===== config.mk =====
export PLATFORM = asap7
export DESIGN_NAME = ram_burst_master_flat
export DESIGN_NICKNAME = d
export VERILOG_FILES = /design/src/rtl/ram_burst_master_pkg.sv /design/src/rtl/ram_burst_master_if.sv /design/src/rtl/ram_burst_master_rd_fifo.sv /design/src/rtl/ram_burst_master.sv /design/src/flat_wrapper.sv
export SDC_FILE = /design/constraint.sdc
export NUM_CORES = 1
export LEC_CHECK = 0
export BUFFER_PORTS_ARGS = -buffer_cell BUFx3_ASAP7_75t_R
export CORE_MARGIN = 3
export CORE_UTILIZATION = 51
export CORNER = TC
export DETAILED_ROUTE_END_ITERATION = 12
export HOLD_SLACK_MARGIN = 3.0
export PLACE_DENSITY = 0.75
export REMOVE_ABC_BUFFERS = 1
export SLEW_MARGIN = 20
export SYNTH_ARGS = -nofsm -noshare
export SYNTH_HDL_FRONTEND = slang
export SYNTH_HIERARCHICAL = 1
export SYNTH_MINIMUM_KEEP_SIZE = 0
export SYNTH_SLANG_ARGS = --single-unit

===== constraint.sdc =====
# times in ps, capacitances in fF
create_clock -name clk -period 306 [get_ports clk]
set_clock_uncertainty 20 [all_clocks]
set_input_delay 15.3 -clock clk [delete_from_list [all_inputs] [get_ports clk]]
set_output_delay 15.3 -clock clk [all_outputs]
set_load 5 [all_outputs]

===== src/rtl/ram_burst_master_pkg.sv =====
// Shared types and default sizing for the 1Kx8 RAM burst initiator.
package ram_burst_pkg;

    localparam int RB_ADDR_W     = 10;
    localparam int RB_DATA_W     = 8;
    localparam int RB_FIFO_DEPTH = 4;

    typedef enum logic [1:0] {
        IDLE  = 2'd0,
        WRITE = 2'd1,
        READ  = 2'd2,
        DRAIN = 2'd3
    } state_t;

    // One read-return buffer entry: the byte plus its end-of-burst tag.
    typedef struct packed {
        logic [RB_DATA_W-1:0] data;
        logic                 last;
    } rd_entry_t;

endpackage


===== src/rtl/ram_burst_master_if.sv =====
// Client-side command/stream handshakes plus the RAM pin bundle of the burst master.
interface ram_burst_master_if
    import ram_burst_pkg::*;
#(
    parameter int ADDR_W = RB_ADDR_W,
    parameter int DATA_W = RB_DATA_W
);

    logic              cmd_valid;
    logic              cmd_ready;
    logic              cmd_write;
    logic [ADDR_W-1:0] cmd_addr;
    logic [ADDR_W-1:0] cmd_len;

    logic              wr_valid;
    logic              wr_ready;
    logic [DATA_W-1:0] wr_data;

    logic              rd_valid;
    logic              rd_ready;
    logic [DATA_W-1:0] rd_data;
    logic              rd_last;

    logic              done;

    logic              ram_en;
    logic              ram_we;
    logic [ADDR_W-1:0] ram_addr;
    logic [DATA_W-1:0] ram_data;
    logic [DATA_W-1:0] ram_dout;

    modport master (
        input  cmd_valid, cmd_write, cmd_addr, cmd_len,
        input  wr_valid, wr_data,
        input  rd_ready,
        input  ram_dout,
        output cmd_ready, wr_ready,
        output rd_valid, rd_data, rd_last,
        output done,
        output ram_en, ram_we, ram_addr, ram_data
    );

    modport slave (
        output cmd_valid, cmd_write, cmd_addr, cmd_len,
        output wr_valid, wr_data,
        output rd_ready,
        output ram_dout,
        input  cmd_ready, wr_ready,
        input  rd_valid, rd_data, rd_last,
        input  done,
        input  ram_en, ram_we, ram_addr, ram_data
    );

endinterface


===== src/rtl/ram_burst_master_rd_fifo.sv =====
// Synchronous read-return FIFO; head is forced to zero while empty.
module ram_rd_fifo
    import ram_burst_pkg::*;
#(
    parameter int WIDTH = RB_DATA_W + 1,
    parameter int DEPTH = RB_FIFO_DEPTH
) (
    input  logic                       clk,
    input  logic                       rst_n,
    input  logic                       i_push,
    input  logic [WIDTH-1:0]           i_push_data,
    input  logic                       i_pop,
    output logic [WIDTH-1:0]           o_head,
    output logic [$clog2(DEPTH+1)-1:0] o_count,
    output logic                       o_empty
);

    localparam int PTR_W = $clog2(DEPTH);
    localparam int CNT_W = $clog2(DEPTH + 1);
    localparam logic [PTR_W-1:0] PTR_ONE = PTR_W'(1);
    localparam logic [CNT_W-1:0] CNT_ONE = CNT_W'(1);

    logic [WIDTH-1:0] r_mem [DEPTH];
    logic [PTR_W-1:0] r_wptr;
    logic [PTR_W-1:0] r_rptr;
    logic [CNT_W-1:0] r_count;

    // NOTE: storage is not reset; only pointers and count are, which is enough to make it empty.
    always_ff @(posedge clk) begin
        if (i_push) begin
            r_mem[r_wptr] <= i_push_data;
        end
    end

    // NOTE: sequential state uses non-blocking assignments so every register samples pre-edge values.
    always_ff @(posedge clk or negedge rst_n) begin
        if (!rst_n) begin
            r_wptr  <= '0;
            r_rptr  <= '0;
            r_count <= '0;
        end else begin
            if (i_push) begin
                r_wptr <= r_wptr + PTR_ONE;
            end
            if (i_pop) begin
                r_rptr <= r_rptr + PTR_ONE;
            end
            case ({i_push, i_pop})
                2'b10:   r_count <= r_count + CNT_ONE;
                2'b01:   r_count <= r_count - CNT_ONE;
                default: r_count <= r_count;
            endcase
        end
    end

    assign o_empty = (r_count == '0);
    assign o_count = r_count;
    assign o_head  = o_empty ? '0 : r_mem[r_rptr];

endmodule


===== src/rtl/ram_burst_master.sv =====
// Burst initiator for a 1Kx8 single-port synchronous RAM: write bursts from a
// valid/ready stream, read bursts returned through a small credit-limited FIFO.
module ram_burst_master
    import ram_burst_pkg::*;
#(
    parameter int ADDR_W     = RB_ADDR_W,
    parameter int DATA_W     = RB_DATA_W,
    parameter int FIFO_DEPTH = RB_FIFO_DEPTH
) (
    input  logic              clk,
    input  logic              rst_n,
    ram_burst_master_if.master bus
);

    localparam int CNT_W = $clog2(FIFO_DEPTH + 1);
    localparam logic [ADDR_W-1:0] ADDR_ONE  = ADDR_W'(1);
    localparam logic [CNT_W:0]    DEPTH_LIM = (CNT_W + 1)'(FIFO_DEPTH);

    state_t            r_state;
    state_t            w_next_state;
    logic [ADDR_W-1:0] r_cur_addr;
    logic [ADDR_W-1:0] r_remaining;
    logic              r_inflight;
    logic              r_inflight_last;
    logic              r_done;

    logic              w_accept;
    logic              w_final;
    logic              w_wr_beat;
    logic              w_issue;
    logic              w_pop;
    logic              w_pop_last;
    logic [CNT_W-1:0]  w_count;
    logic [CNT_W:0]    w_occupancy;
    logic              w_empty;
    logic [DATA_W:0]   w_head;

    assign w_accept  = (r_state == IDLE) && bus.cmd_valid;
    assign w_final   = (r_remaining == '0);
    assign w_wr_beat = (r_state == WRITE) && bus.wr_valid;

    // Credit check: bytes already in the FIFO plus the one still in the RAM pipeline.
    assign w_occupancy = {1'b0, w_count} + {{CNT_W{1'b0}}, r_inflight};
    assign w_issue     = (r_state == READ) && (w_occupancy < DEPTH_LIM);

    assign w_pop      = !w_empty && bus.rd_ready;
    assign w_pop_last = w_pop && w_head[DATA_W];

    always_ff @(posedge clk or negedge rst_n) begin
        if (!rst_n) begin
            r_state <= IDLE;
        end else begin
            r_state <= w_next_state;
        end
    end

    always_comb begin
        w_next_state = r_state;
        case (r_state)
            IDLE:    if (bus.cmd_valid) w_next_state = bus.cmd_write ? WRITE : READ;
            WRITE:   if (w_wr_beat && w_final) w_next_state = IDLE;
            READ:    if (w_issue && w_final) w_next_state = DRAIN;
            DRAIN:   if (w_pop_last) w_next_state = IDLE;
            default: w_next_state = IDLE;
        endcase
    end

    // NOTE: every output gets a default before the case so no path leaves a latch.
    always_comb begin
        bus.cmd_ready = 1'b0;
        bus.wr_ready  = 1'b0;
        bus.ram_en    = 1'b0;
        bus.ram_we    = 1'b0;
        bus.ram_addr  = '0;
        bus.ram_data  = '0;
        case (r_state)
            IDLE: bus.cmd_ready = 1'b1;
            WRITE: begin
                bus.wr_ready = 1'b1;
                bus.ram_en   = bus.wr_valid;
                bus.ram_we   = bus.wr_valid;
                bus.ram_addr = r_cur_addr;
                bus.ram_data = bus.wr_data;
            end
            READ: begin
                bus.ram_en   = w_issue;
                bus.ram_addr = r_cur_addr;
            end
            default: ;
        endcase
    end

    always_ff @(posedge clk or negedge rst_n) begin
        if (!rst_n) begin
            r_cur_addr      <= '0;
            r_remaining     <= '0;
            r_inflight      <= 1'b0;
            r_inflight_last <= 1'b0;
            r_done          <= 1'b0;
        end else begin
            if (w_accept) begin
                r_cur_addr  <= bus.cmd_addr;
                r_remaining <= bus.cmd_len;
            end else if (w_wr_beat || w_issue) begin
                r_cur_addr  <= r_cur_addr + ADDR_ONE;
                r_remaining <= r_remaining - ADDR_ONE;
            end
            r_inflight      <= w_issue;
            r_inflight_last <= w_issue && w_final;
            r_done          <= (w_wr_beat && w_final) || ((r_state == DRAIN) && w_pop_last);
        end
    end

    // ram_dout is only captured the cycle after an issue, so a floating bus is never stored.
    ram_rd_fifo #(
        .WIDTH (DATA_W + 1),
        .DEPTH (FIFO_DEPTH)
    ) u_rd_fifo (
        .clk         (clk),
        .rst_n       (rst_n),
        .i_push      (r_inflight),
        .i_push_data ({r_inflight_last, bus.ram_dout}),
        .i_pop       (w_pop),
        .o_head      (w_head),
        .o_count     (w_count),
        .o_empty     (w_empty)
    );

    assign bus.rd_valid = !w_empty;
    assign bus.rd_data  = w_head[DATA_W-1:0];
    assign bus.rd_last  = w_head[DATA_W];
    assign bus.done     = r_done;

endmodule


===== src/flat_wrapper.sv =====
// flat-port wrapper written by rule: the top's interface ports become plain ports
module ram_burst_master_flat import ram_burst_pkg::*;
#(
    parameter int ADDR_W     = RB_ADDR_W,
    parameter int DATA_W     = RB_DATA_W,
    parameter int FIFO_DEPTH = RB_FIFO_DEPTH
)
  (clk, rst_n, bus_cmd_valid, bus_cmd_write, bus_cmd_addr, bus_cmd_len, bus_wr_valid, bus_wr_data, bus_rd_ready, bus_ram_dout, bus_cmd_ready, bus_wr_ready, bus_rd_valid, bus_rd_data, bus_rd_last, bus_done, bus_ram_en, bus_ram_we, bus_ram_addr, bus_ram_data);
  ram_burst_master_if #(.ADDR_W(ADDR_W), .DATA_W(DATA_W)) bus_i ();
  input  logic clk;
  input  logic rst_n;
  input wire logic [$bits(bus_i.cmd_valid)-1:0] bus_cmd_valid;
  input wire logic [$bits(bus_i.cmd_write)-1:0] bus_cmd_write;
  input wire logic [$bits(bus_i.cmd_addr)-1:0] bus_cmd_addr;
  input wire logic [$bits(bus_i.cmd_len)-1:0] bus_cmd_len;
  input wire logic [$bits(bus_i.wr_valid)-1:0] bus_wr_valid;
  input wire logic [$bits(bus_i.wr_data)-1:0] bus_wr_data;
  input wire logic [$bits(bus_i.rd_ready)-1:0] bus_rd_ready;
  input wire logic [$bits(bus_i.ram_dout)-1:0] bus_ram_dout;
  output wire logic [$bits(bus_i.cmd_ready)-1:0] bus_cmd_ready;
  output wire logic [$bits(bus_i.wr_ready)-1:0] bus_wr_ready;
  output wire logic [$bits(bus_i.rd_valid)-1:0] bus_rd_valid;
  output wire logic [$bits(bus_i.rd_data)-1:0] bus_rd_data;
  output wire logic [$bits(bus_i.rd_last)-1:0] bus_rd_last;
  output wire logic [$bits(bus_i.done)-1:0] bus_done;
  output wire logic [$bits(bus_i.ram_en)-1:0] bus_ram_en;
  output wire logic [$bits(bus_i.ram_we)-1:0] bus_ram_we;
  output wire logic [$bits(bus_i.ram_addr)-1:0] bus_ram_addr;
  output wire logic [$bits(bus_i.ram_data)-1:0] bus_ram_data;
  assign bus_i.cmd_valid = bus_cmd_valid;
  assign bus_i.cmd_write = bus_cmd_write;
  assign bus_i.cmd_addr = bus_cmd_addr;
  assign bus_i.cmd_len = bus_cmd_len;
  assign bus_i.wr_valid = bus_wr_valid;
  assign bus_i.wr_data = bus_wr_data;
  assign bus_i.rd_ready = bus_rd_ready;
  assign bus_i.ram_dout = bus_ram_dout;
  assign bus_cmd_ready = bus_i.cmd_ready;
  assign bus_wr_ready = bus_i.wr_ready;
  assign bus_rd_valid = bus_i.rd_valid;
  assign bus_rd_data = bus_i.rd_data;
  assign bus_rd_last = bus_i.rd_last;
  assign bus_done = bus_i.done;
  assign bus_ram_en = bus_i.ram_en;
  assign bus_ram_we = bus_i.ram_we;
  assign bus_ram_addr = bus_i.ram_addr;
  assign bus_ram_data = bus_i.ram_data;
  ram_burst_master #(.ADDR_W(ADDR_W), .DATA_W(DATA_W), .FIFO_DEPTH(FIFO_DEPTH)) u_core (.clk(clk), .rst_n(rst_n), .bus(bus_i));
endmodule

==> flow_metrics.py, run 1 <==
metrics = {
    "finish": {
        "drive_gt1_share_pct": 50.44,
        "num_antenna_cells": 0,
        "final_area_um2": 78.46,
        "fillCellCount": 472,
        "nets": 721,
        "final_cells": 758,
        "area_growth_syn_to_layout_pct": 42.96,
    },
    "hold_path": {
        "hold_class": "input port to flop",
        "min_to": "u_core/r_remaining[7]$_DFFE_PN0P_",
        "hp-start": "bus_cmd_len[7]",
        "holdPathStages": 5,
    },
    "global_route": {
        "gr-usage-all-layers_pct": 6.291,
        "grt_pass1_wl_mm": 2.196,
        "overflow": 0,
        "grt_pass1_vias": 4448,
        "grt_start_max_net_pins": 33,
    },
    "cts": {
        "clk_path_buf_depth": 2,
        "tritoncts": "built",
        "clk_pin_slew_ps": 35,
        "htreeDepth": 3,
        "clk_latency_ps": 64,
        "cts_buffers": 9,
        "root_buffer": "BUFx2",
        "cts.sinks": 68,
    },
    "sta": {
        "period_needed_ps": 308.5,
        "max_slew_margin_pct": 53.31,
        "setup_ws_ps": -2.452,
        "slew_viol_final": 0,
        "timing.final.crit_share_pct": 100.8,
        "rsz0062_at_grt": "true",
        "finalSetupTns_ps": -9.415,
        "setup_viol_count_final": 8,
        "worstMarginPinSlew_ps": 149.4,
        "hold_viol_final": 0,
        "max_freq_mhz": 3242,
    },
    "drt": {
        "wl_per_cell_um": 1.902,
        "routed-wl-m3_um": 691,
        "dr_total_vias": 4920,
        "dr.pass1.iters": 4,
        "drc_errors": 0,
        "drt_iter0_drc": 116,
        "viasPerCell": 6.491,
        "totalWireLength_mm": 1.442,
        "m4_length_um": 163,
        "wl_m2_um": 526,
        "ant_nets": 0,
    },
    "setup_path": {
        "start_kind": "flop",
        "r2r_cells": 8,
        "timing.rr.start": "u_core/r_state[0]$_DFFE_PN0P_",
        "reg2reg_slack_ps": 4,
        "worstPathRequired_ps": 271,
        "critPathKind": "flop to primary output",
        "crit_path_max_fanout": 6,
        "arrival_ps": 273,
        "r2r-end": "u_core/r_cur_addr[0]$_DFFE_PN0P_",
        "worst_setup_path_end_kind": "primary output",
    },
    "pwr": {
        "power_leakage_nw": 70.52,
        "p_per_area_nw_per_um2": 21940,
        "peakVddDrop_v": 0.008520,
    },
    "floorplanning": {
        "dieArea_um2": 268.1,
        "start_util_pct": 53.26,
        "core_area_um2": 103.0,
        "die_h_um": 16.37,
        "ios": 75,
        "die_w_um": 16.37,
        "rows": 37,
    },
    "status": {
        "outcome": "complete, but fails checks",
        "violations": "setup timing",
    },
    "placement": {
        "hpwl_um": 915.8,
        "placedCellCount": 591,
        "post_dp_cell_area_um2": 63.83,
        "routabilityCongestion": 0.5358,
        "port_buffers": 74,
    },
    "yosys": {
        "ys_warn_count": 34,
        "syn_inst": 415,
        "syn_area_um2": 54.88,
        "syn_area_per_cell_um2": 0.1322,
        "ys_seq_area_share_pct": 41.23,
        "synth-seq-cells": 68,
        "ys_types": 38,
    },
    "job": {
        "maxCapViolations": 0,
    },
}
==> area by class of cell <==
class | instances | area (um^2) | area share [%]
clock buffers | 15 | 1.997 | 2.546
clock inverters | 1 | 0.07290 | 0.09292
inverters | 56 | 2.566 | 3.271
multi-input cells | 264 | 26.93 | 34.32
flip-flops and latches | 68 | 22.63 | 28.84
well taps | 74 | 2.158 | 2.750
tie cells | 32 | 1.400 | 1.784
repair buffers | 247 | 20.63 | 26.30
repair inverters | 1 | 0.07290 | 0.09292
==> synth_stat cells <==
cell type    number  area share (%)
AOI21x1           7             1.5
OA211x2          24             5.1
OR4x1             1            0.19
OR5x1             3            0.64
XNOR2x2           7             2.0
TIEHIx1           2            0.16
AO32x1            6             1.3
AND4x1            3            0.56
AO221x1           6             1.6
INVx2             2            0.21
OA31x2            1            0.40
DFFASRHQNx1      32              22
OA22x2            1            0.27
OR3x1             6            0.96
BUFx12f           4             1.9
AO21x1           45             7.2
BUFx3             4            0.64
AND2x4            1            0.27
OA21x2           16             3.0
AND3x2            1            0.19
OR3x2             1            0.19
OA222x2           2            0.64
BUFx6f            6             1.6
NOR2x1           58             9.2
AO222x2           1            0.32
AND2x2            9             1.4
NAND3x1           1            0.29
INVx1            54             4.3
OAI22x1           5             1.3
NAND2x1          25             4.0
AND3x1           20             3.2
AOI211x1          2            0.64
AND5x1            1            0.21
BUFx2            12             1.6
OAI21x1           2            0.43
AO21x2            3            0.56
OR2x2             5            0.80
DFFHQNx1         36              19
==> placed cells by master, fill, tap and decap left out, drive strengths merged, types with 5 or more instances in the layout <==
cell type and count:
AND3 21, AND2 10, DFFHQN 36, OA211 24
OA21 16, OR3 7, OAI22 5, AO32 6
AO221 6, AOI21 7, BUF 262, OR2 5
NAND2 25, NOR2 59, AO21 48, INV 58
TIEHI 32, DFFASRHQN 32, XNOR2 7
==> repair_timing <==
action,4_1_cts,5_1_grt
endpoints found under the hold margin,90,5
pin swaps,2,2
resized for setup,17,20
hold buffers,124,5
endpoints found under the setup margin,20,27
setup buffers,4,14
cloned,4,0
==> through the flow <==
| step | setup slack [ps] | utilization [%] | power, mW | hold slack (ps) |
|---|---|---|---|---|
| final | -2.452 | 76.14 | 1.722 | 8.606 |
| after global routing | -15.09 | 76.14 | 1.781 | 3.014 |
| after CTS | -1.236 | 73.89 | 1.667 | -5.821 |
| after detailed placement | 6.486 | 61.95 | 1.367 | 11.29 |
| after global placement | 12.43 | 61.95 | 1.357 | 12.13 |
| after floorplan | -83.35 | - | 1.156 | -25.86 |
==> power by group <==
part           switching, mW  internal, mW  total, mW  leakage, nW
Combinational          0.477         0.509      0.986         54.1
Sequential            0.0883         0.430      0.519         13.7
Clock                 0.0956         0.121      0.217         2.70
Total                  0.661          1.06       1.72         70.5
==> per-layer routing <==
layer / global-route usage (%) / vias up / part of all wire, %
M1: - / 1897 / -
M2: 13.95 / 2616 / 36
M3: 12.30 / 358 / 48
M4: 2.124 / 49 / 11
M5: 2.217 / 0 / 4.2
M6: 0 / 0 / 0
M7: 0 / - / 0
==> logic make-up (layout without fill, tap and decap cells) <==
| kind of cell | Yosys count | count (layout) | synth area share (%) |
|---|---|---|---|
| AO/OA/AOI/OAI | 121 | 121 | 24.18 |
| XOR/XNOR | 7 | 7 | 2.046 |
| flip-flops | 68 | 68 | 41.23 |
| AND/OR/NAND/NOR | 135 | 136 | 22.13 |
| buffers and inverters | 82 | 320 | 10.26 |
| other | 2 | 32 | 0.1594 |
==> critical path, stage by stage (launching register included) <==
cell	delay, ps
DFFASRHQNx1	66
BUFx6f	25
BUFx6f	22
NAND2x1	9
OA211x2	35
OA21x2	24
BUFx3	23
==> registers in the layout (all words and copies together), names as in the netlist <==
name                      cells
u_core/r_cur_addr            10
u_core/u_rd_fifo/o_count      3
u_core/bus.done               1
u_core/u_rd_fifo/r_mem       36
u_core/r_state                2
u_core/r_inflight_last        1
u_core/u_rd_fifo/r_wptr       2
u_core/r_inflight             1
u_core/r_remaining           10
u_core/u_rd_fifo/r_rptr       2
==> worst max path at each step <==
stage | startpoint | end | slack (ps) | cells past startpoint
2_1_floorplan | u_core/u_rd_fifo/r_rptr[0]$_DFFE_PN0P_ | u_core/r_state[0]$_DFFE_PN0P_ | -83 | 7
3_3_place_gp | u_core/u_rd_fifo/o_count[0]$_DFFE_PN0P_ | u_core/r_remaining[7]$_DFFE_PN0P_ | 12 | 6
3_5_place_dp | u_core/u_rd_fifo/o_count[0]$_DFFE_PN0P_ | u_core/r_remaining[3]$_DFFE_PN0P_ | 6 | 6
4_1_cts | u_core/u_rd_fifo/r_rptr[0]$_DFFE_PN0P_ | bus_rd_data[5] | -1 | 6
5_1_grt | u_core/u_rd_fifo/r_rptr[0]$_DFFE_PN0P_ | bus_rd_data[0] | -15 | 6
6_report | u_core/u_rd_fifo/r_rptr[0]$_DFFE_PN0P_ | bus_rd_data[0] | -2 | 6
No activity file was read; power rests on OpenSTA's default activity.
==> run 2: changes to the inputs <==
CORE_MARGIN = default   (was 3)
SYNTH_HIERARCHICAL = default   (was 1)
SYNTH_MINIMUM_KEEP_SIZE = default   (was 0)
==> flow_metrics.py, run 2 <==
metrics = {
    "status": {
        "outcome": "complete, but fails checks",
        "violations": "setup timing",
    },
    "yosys": {
        "syn_inst": 400,
        "syn_area_um2": 53.92,
        "yosysMostFrequentCell": "AO21x1",
        "ys_async_sr_fraction_pct": 47.06,
        "ys_warn_count": 1,
        "ys_types": 38,
        "syn_area_per_cell_um2": 0.1348,
        "synth-seq-cells": 68,
        "ys_seq_area_share_pct": 41.97,
        "netlist_top_cells_count": "AO21x1 (43), INVx1 (42), DFFHQNx1 (36), NAND2x1 (36), NOR2x1 (34)",
        "synth_ff_type": "DFFHQNx1",
        "yosysTopAreaCellShare_pct": 22.50,
        "yosys-top-cells-area": "DFFASRHQNx1 (22%), DFFHQNx1 (19%), AO21x1 (7.0%)",
        "netlist.top_cell.by_area": "DFFASRHQNx1",
    },
    "cts": {
        "tritoncts": "built",
        "cts.sinks": 68,
        "clk_pin_slew_ps": 38,
        "htreeDepth": 3,
        "clk_path_buf_depth": 2,
        "root_buffer": "BUFx2",
        "cts_buffers": 9,
        "clk_latency_ps": 65,
    },
    "drt": {
        "wl_per_cell_um": 1.657,
        "dr_total_vias": 4675,
        "dr.pass1.iters": 4,
        "drt_iter0_drc": 155,
        "viasPerCell": 6.343,
        "totalWireLength_mm": 1.221,
        "drc_errors": 0,
        "ant_nets": 0,
    },
    "hold_path": {
        "hold_class": "input port to flop",
    },
    "setup_path": {
        "crit_path_max_fanout": 5,
        "worstPathRequired_ps": 271,
        "arrival_ps": 281,
        "worst_setup_path_end_kind": "primary output",
        "start_kind": "flop",
        "critPathKind": "flop to primary output",
    },
    "sta": {
        "period_needed_ps": 316.3,
        "setup_ws_ps": -10.33,
        "slew_viol_final": 0,
        "max_slew_margin_pct": 53.42,
        "finalSetupTns_ps": -67.50,
        "max_freq_mhz": 3161,
        "rsz0062_at_grt": "true",
        "hold_viol_final": 0,
        "setup_viol_count_final": 12,
        "timing.final.crit_share_pct": 103.4,
        "worstMarginPinSlew_ps": 149.0,
    },
    "global_route": {
        "grt_pass1_vias": 4325,
        "grt_start_max_net_pins": 33,
        "grt_pass1_wl_mm": 1.934,
        "overflow": 0,
        "gr-usage-all-layers_pct": 9.846,
    },
    "placement": {
        "routabilityCongestion": 0.5388,
        "port_buffers": 74,
        "hpwl_um": 744.4,
        "pre_cts_ws_ps": 20.03,
    },
    "finish": {
        "multi_input_area_um2": 27.29,
        "drive_gt1_share_pct": 53.85,
        "largest_reg_flops": 36,
        "fillCellCount": 463,
        "top_register": "u_core.u_rd_fifo.r_mem",
        "final_cell_mix": "BUFx2 (138), BUFx3 (90), INVx1 (42), AO21x1 (42)",
        "nets": 700,
        "num_antenna_cells": 0,
        "area_growth_syn_to_layout_pct": 45.00,
        "largest_registers": "u_core.u_rd_fifo.r_mem: 36 flops, u_core.r_cur_addr: 10 flops, u_core.r_remaining: 10 flops",
        "final_common_cell": "BUFx2",
        "regArea_um2": 22.63,
    },
    "floorplanning": {
        "rows": 37,
        "dieArea_um2": 150.8,
        "die_w_um": 12.28,
        "die_h_um": 12.28,
        "start_util_pct": 52.88,
        "core_area_um2": 102.0,
        "ios": 75,
    },
    "job": {
        "maxCapViolations": 0,
    },
    "pwr": {
        "power_leakage_nw": 71.39,
        "peakVddDrop_v": 0.008394,
        "p_per_area_nw_per_um2": 20570,
        "total_power_mw": 1.608,
    },
}
run 2: area by class of cell:
cell class	count	share of cell area [%]
flip-flops and latches	68	28.94
clock inverters	2	0.2238
well taps	74	2.760
tie cells	32	1.790
multi-input cells	263	34.91
inverters	43	2.499
clock buffers	14	2.630
repair buffers	241	26.24
run 2: final timing paths:
kind                                                        start  slack [ps]                                      end  cells after the start
max                        u_core.u_rd_fifo.r_rptr[0]$_DFFE_PN0P_         -10                           bus_rd_data[1]                      6
min                                                  bus_rd_ready          10  u_core.u_rd_fifo.o_count[2]$_DFFE_PN0P_                      6
max reg2reg                         u_core.r_state[0]$_DFFE_PN0P_          -4        u_core.r_remaining[9]$_DFFE_PN0P_                      7
min reg2reg                u_core.u_rd_fifo.r_mem[3][3]$_DFFE_PP_          44   u_core.u_rd_fifo.r_mem[3][3]$_DFFE_PP_                      2
max in group asynchronous                                   rst_n         215  u_core.u_rd_fifo.o_count[1]$_DFFE_PN0P_                      5
min in group asynchronous                                   rst_n          11         u_core.r_cur_addr[2]$_DFFE_PN0P_                      5
run 2: repair_timing:
item,4_1_cts,5_1_grt
gates resized for setup,22,21
pin swaps,4,8
setup buffers,6,4
hold endpoints to repair,92,9
hold buffers,121,8
gates cloned,2,1
endpoints found under the setup margin,10,27
run 2: power breakdown:
group | switching (mW) | internal [mW]
Clock | 0.100 | 0.130
Sequential | 0.0803 | 0.391
Combinational | 0.413 | 0.493
run 2: routing by layer:
metal / vias to the layer above / wire (um) / track usage [%]
M1: 1831 / - / -
M3: 290 / 595 / 19.70
M4: 54 / 118 / 2.074
M7: - / 0 / 0
M5: 0 / 52 / 4.261
M6: 0 / 0 / 0
M2: 2500 / 455 / 22.27
run 2: critical path, stage by stage, from the launching register on:
cell and delay (ps):
DFFASRHQNx1 72, BUFx3 29, BUFx6f 22, NAND2x1 8
OA211x2 35, OA21x2 26, BUFx6f 20
run 2: cells by family (layout without fill, tap and decap cells):
| kind of cell | after synthesis | count (layout) | share of synthesized area [%] |
|---|---|---|---|
| AO/OA/AOI/OAI | 109 | 109 | 21.42 |
| XOR/XNOR | 14 | 15 | 4.164 |
| buffers and inverters | 69 | 300 | 8.031 |
| flip-flops | 68 | 68 | 41.97 |
| other | 1 | 32 | 0.08112 |
| AND/OR/NAND/NOR | 139 | 139 | 24.34 |
run 2: metrics by stage:
step | cell area [um^2] | hold slack (ps) | instances | utilization, %
2_1_floorplan | 52.90 | -25.86 | 405 | -
3_3_place_gp | 63.80 | 11.92 | 579 | 62.58
3_5_place_dp | 63.80 | 11.08 | 579 | 62.58
4_1_cts | 76.24 | 0.9355 | 724 | 74.77
5_1_grt | 78.18 | 4.016 | 737 | 76.68
6_report | 78.18 | 9.790 | 737 | 76.68
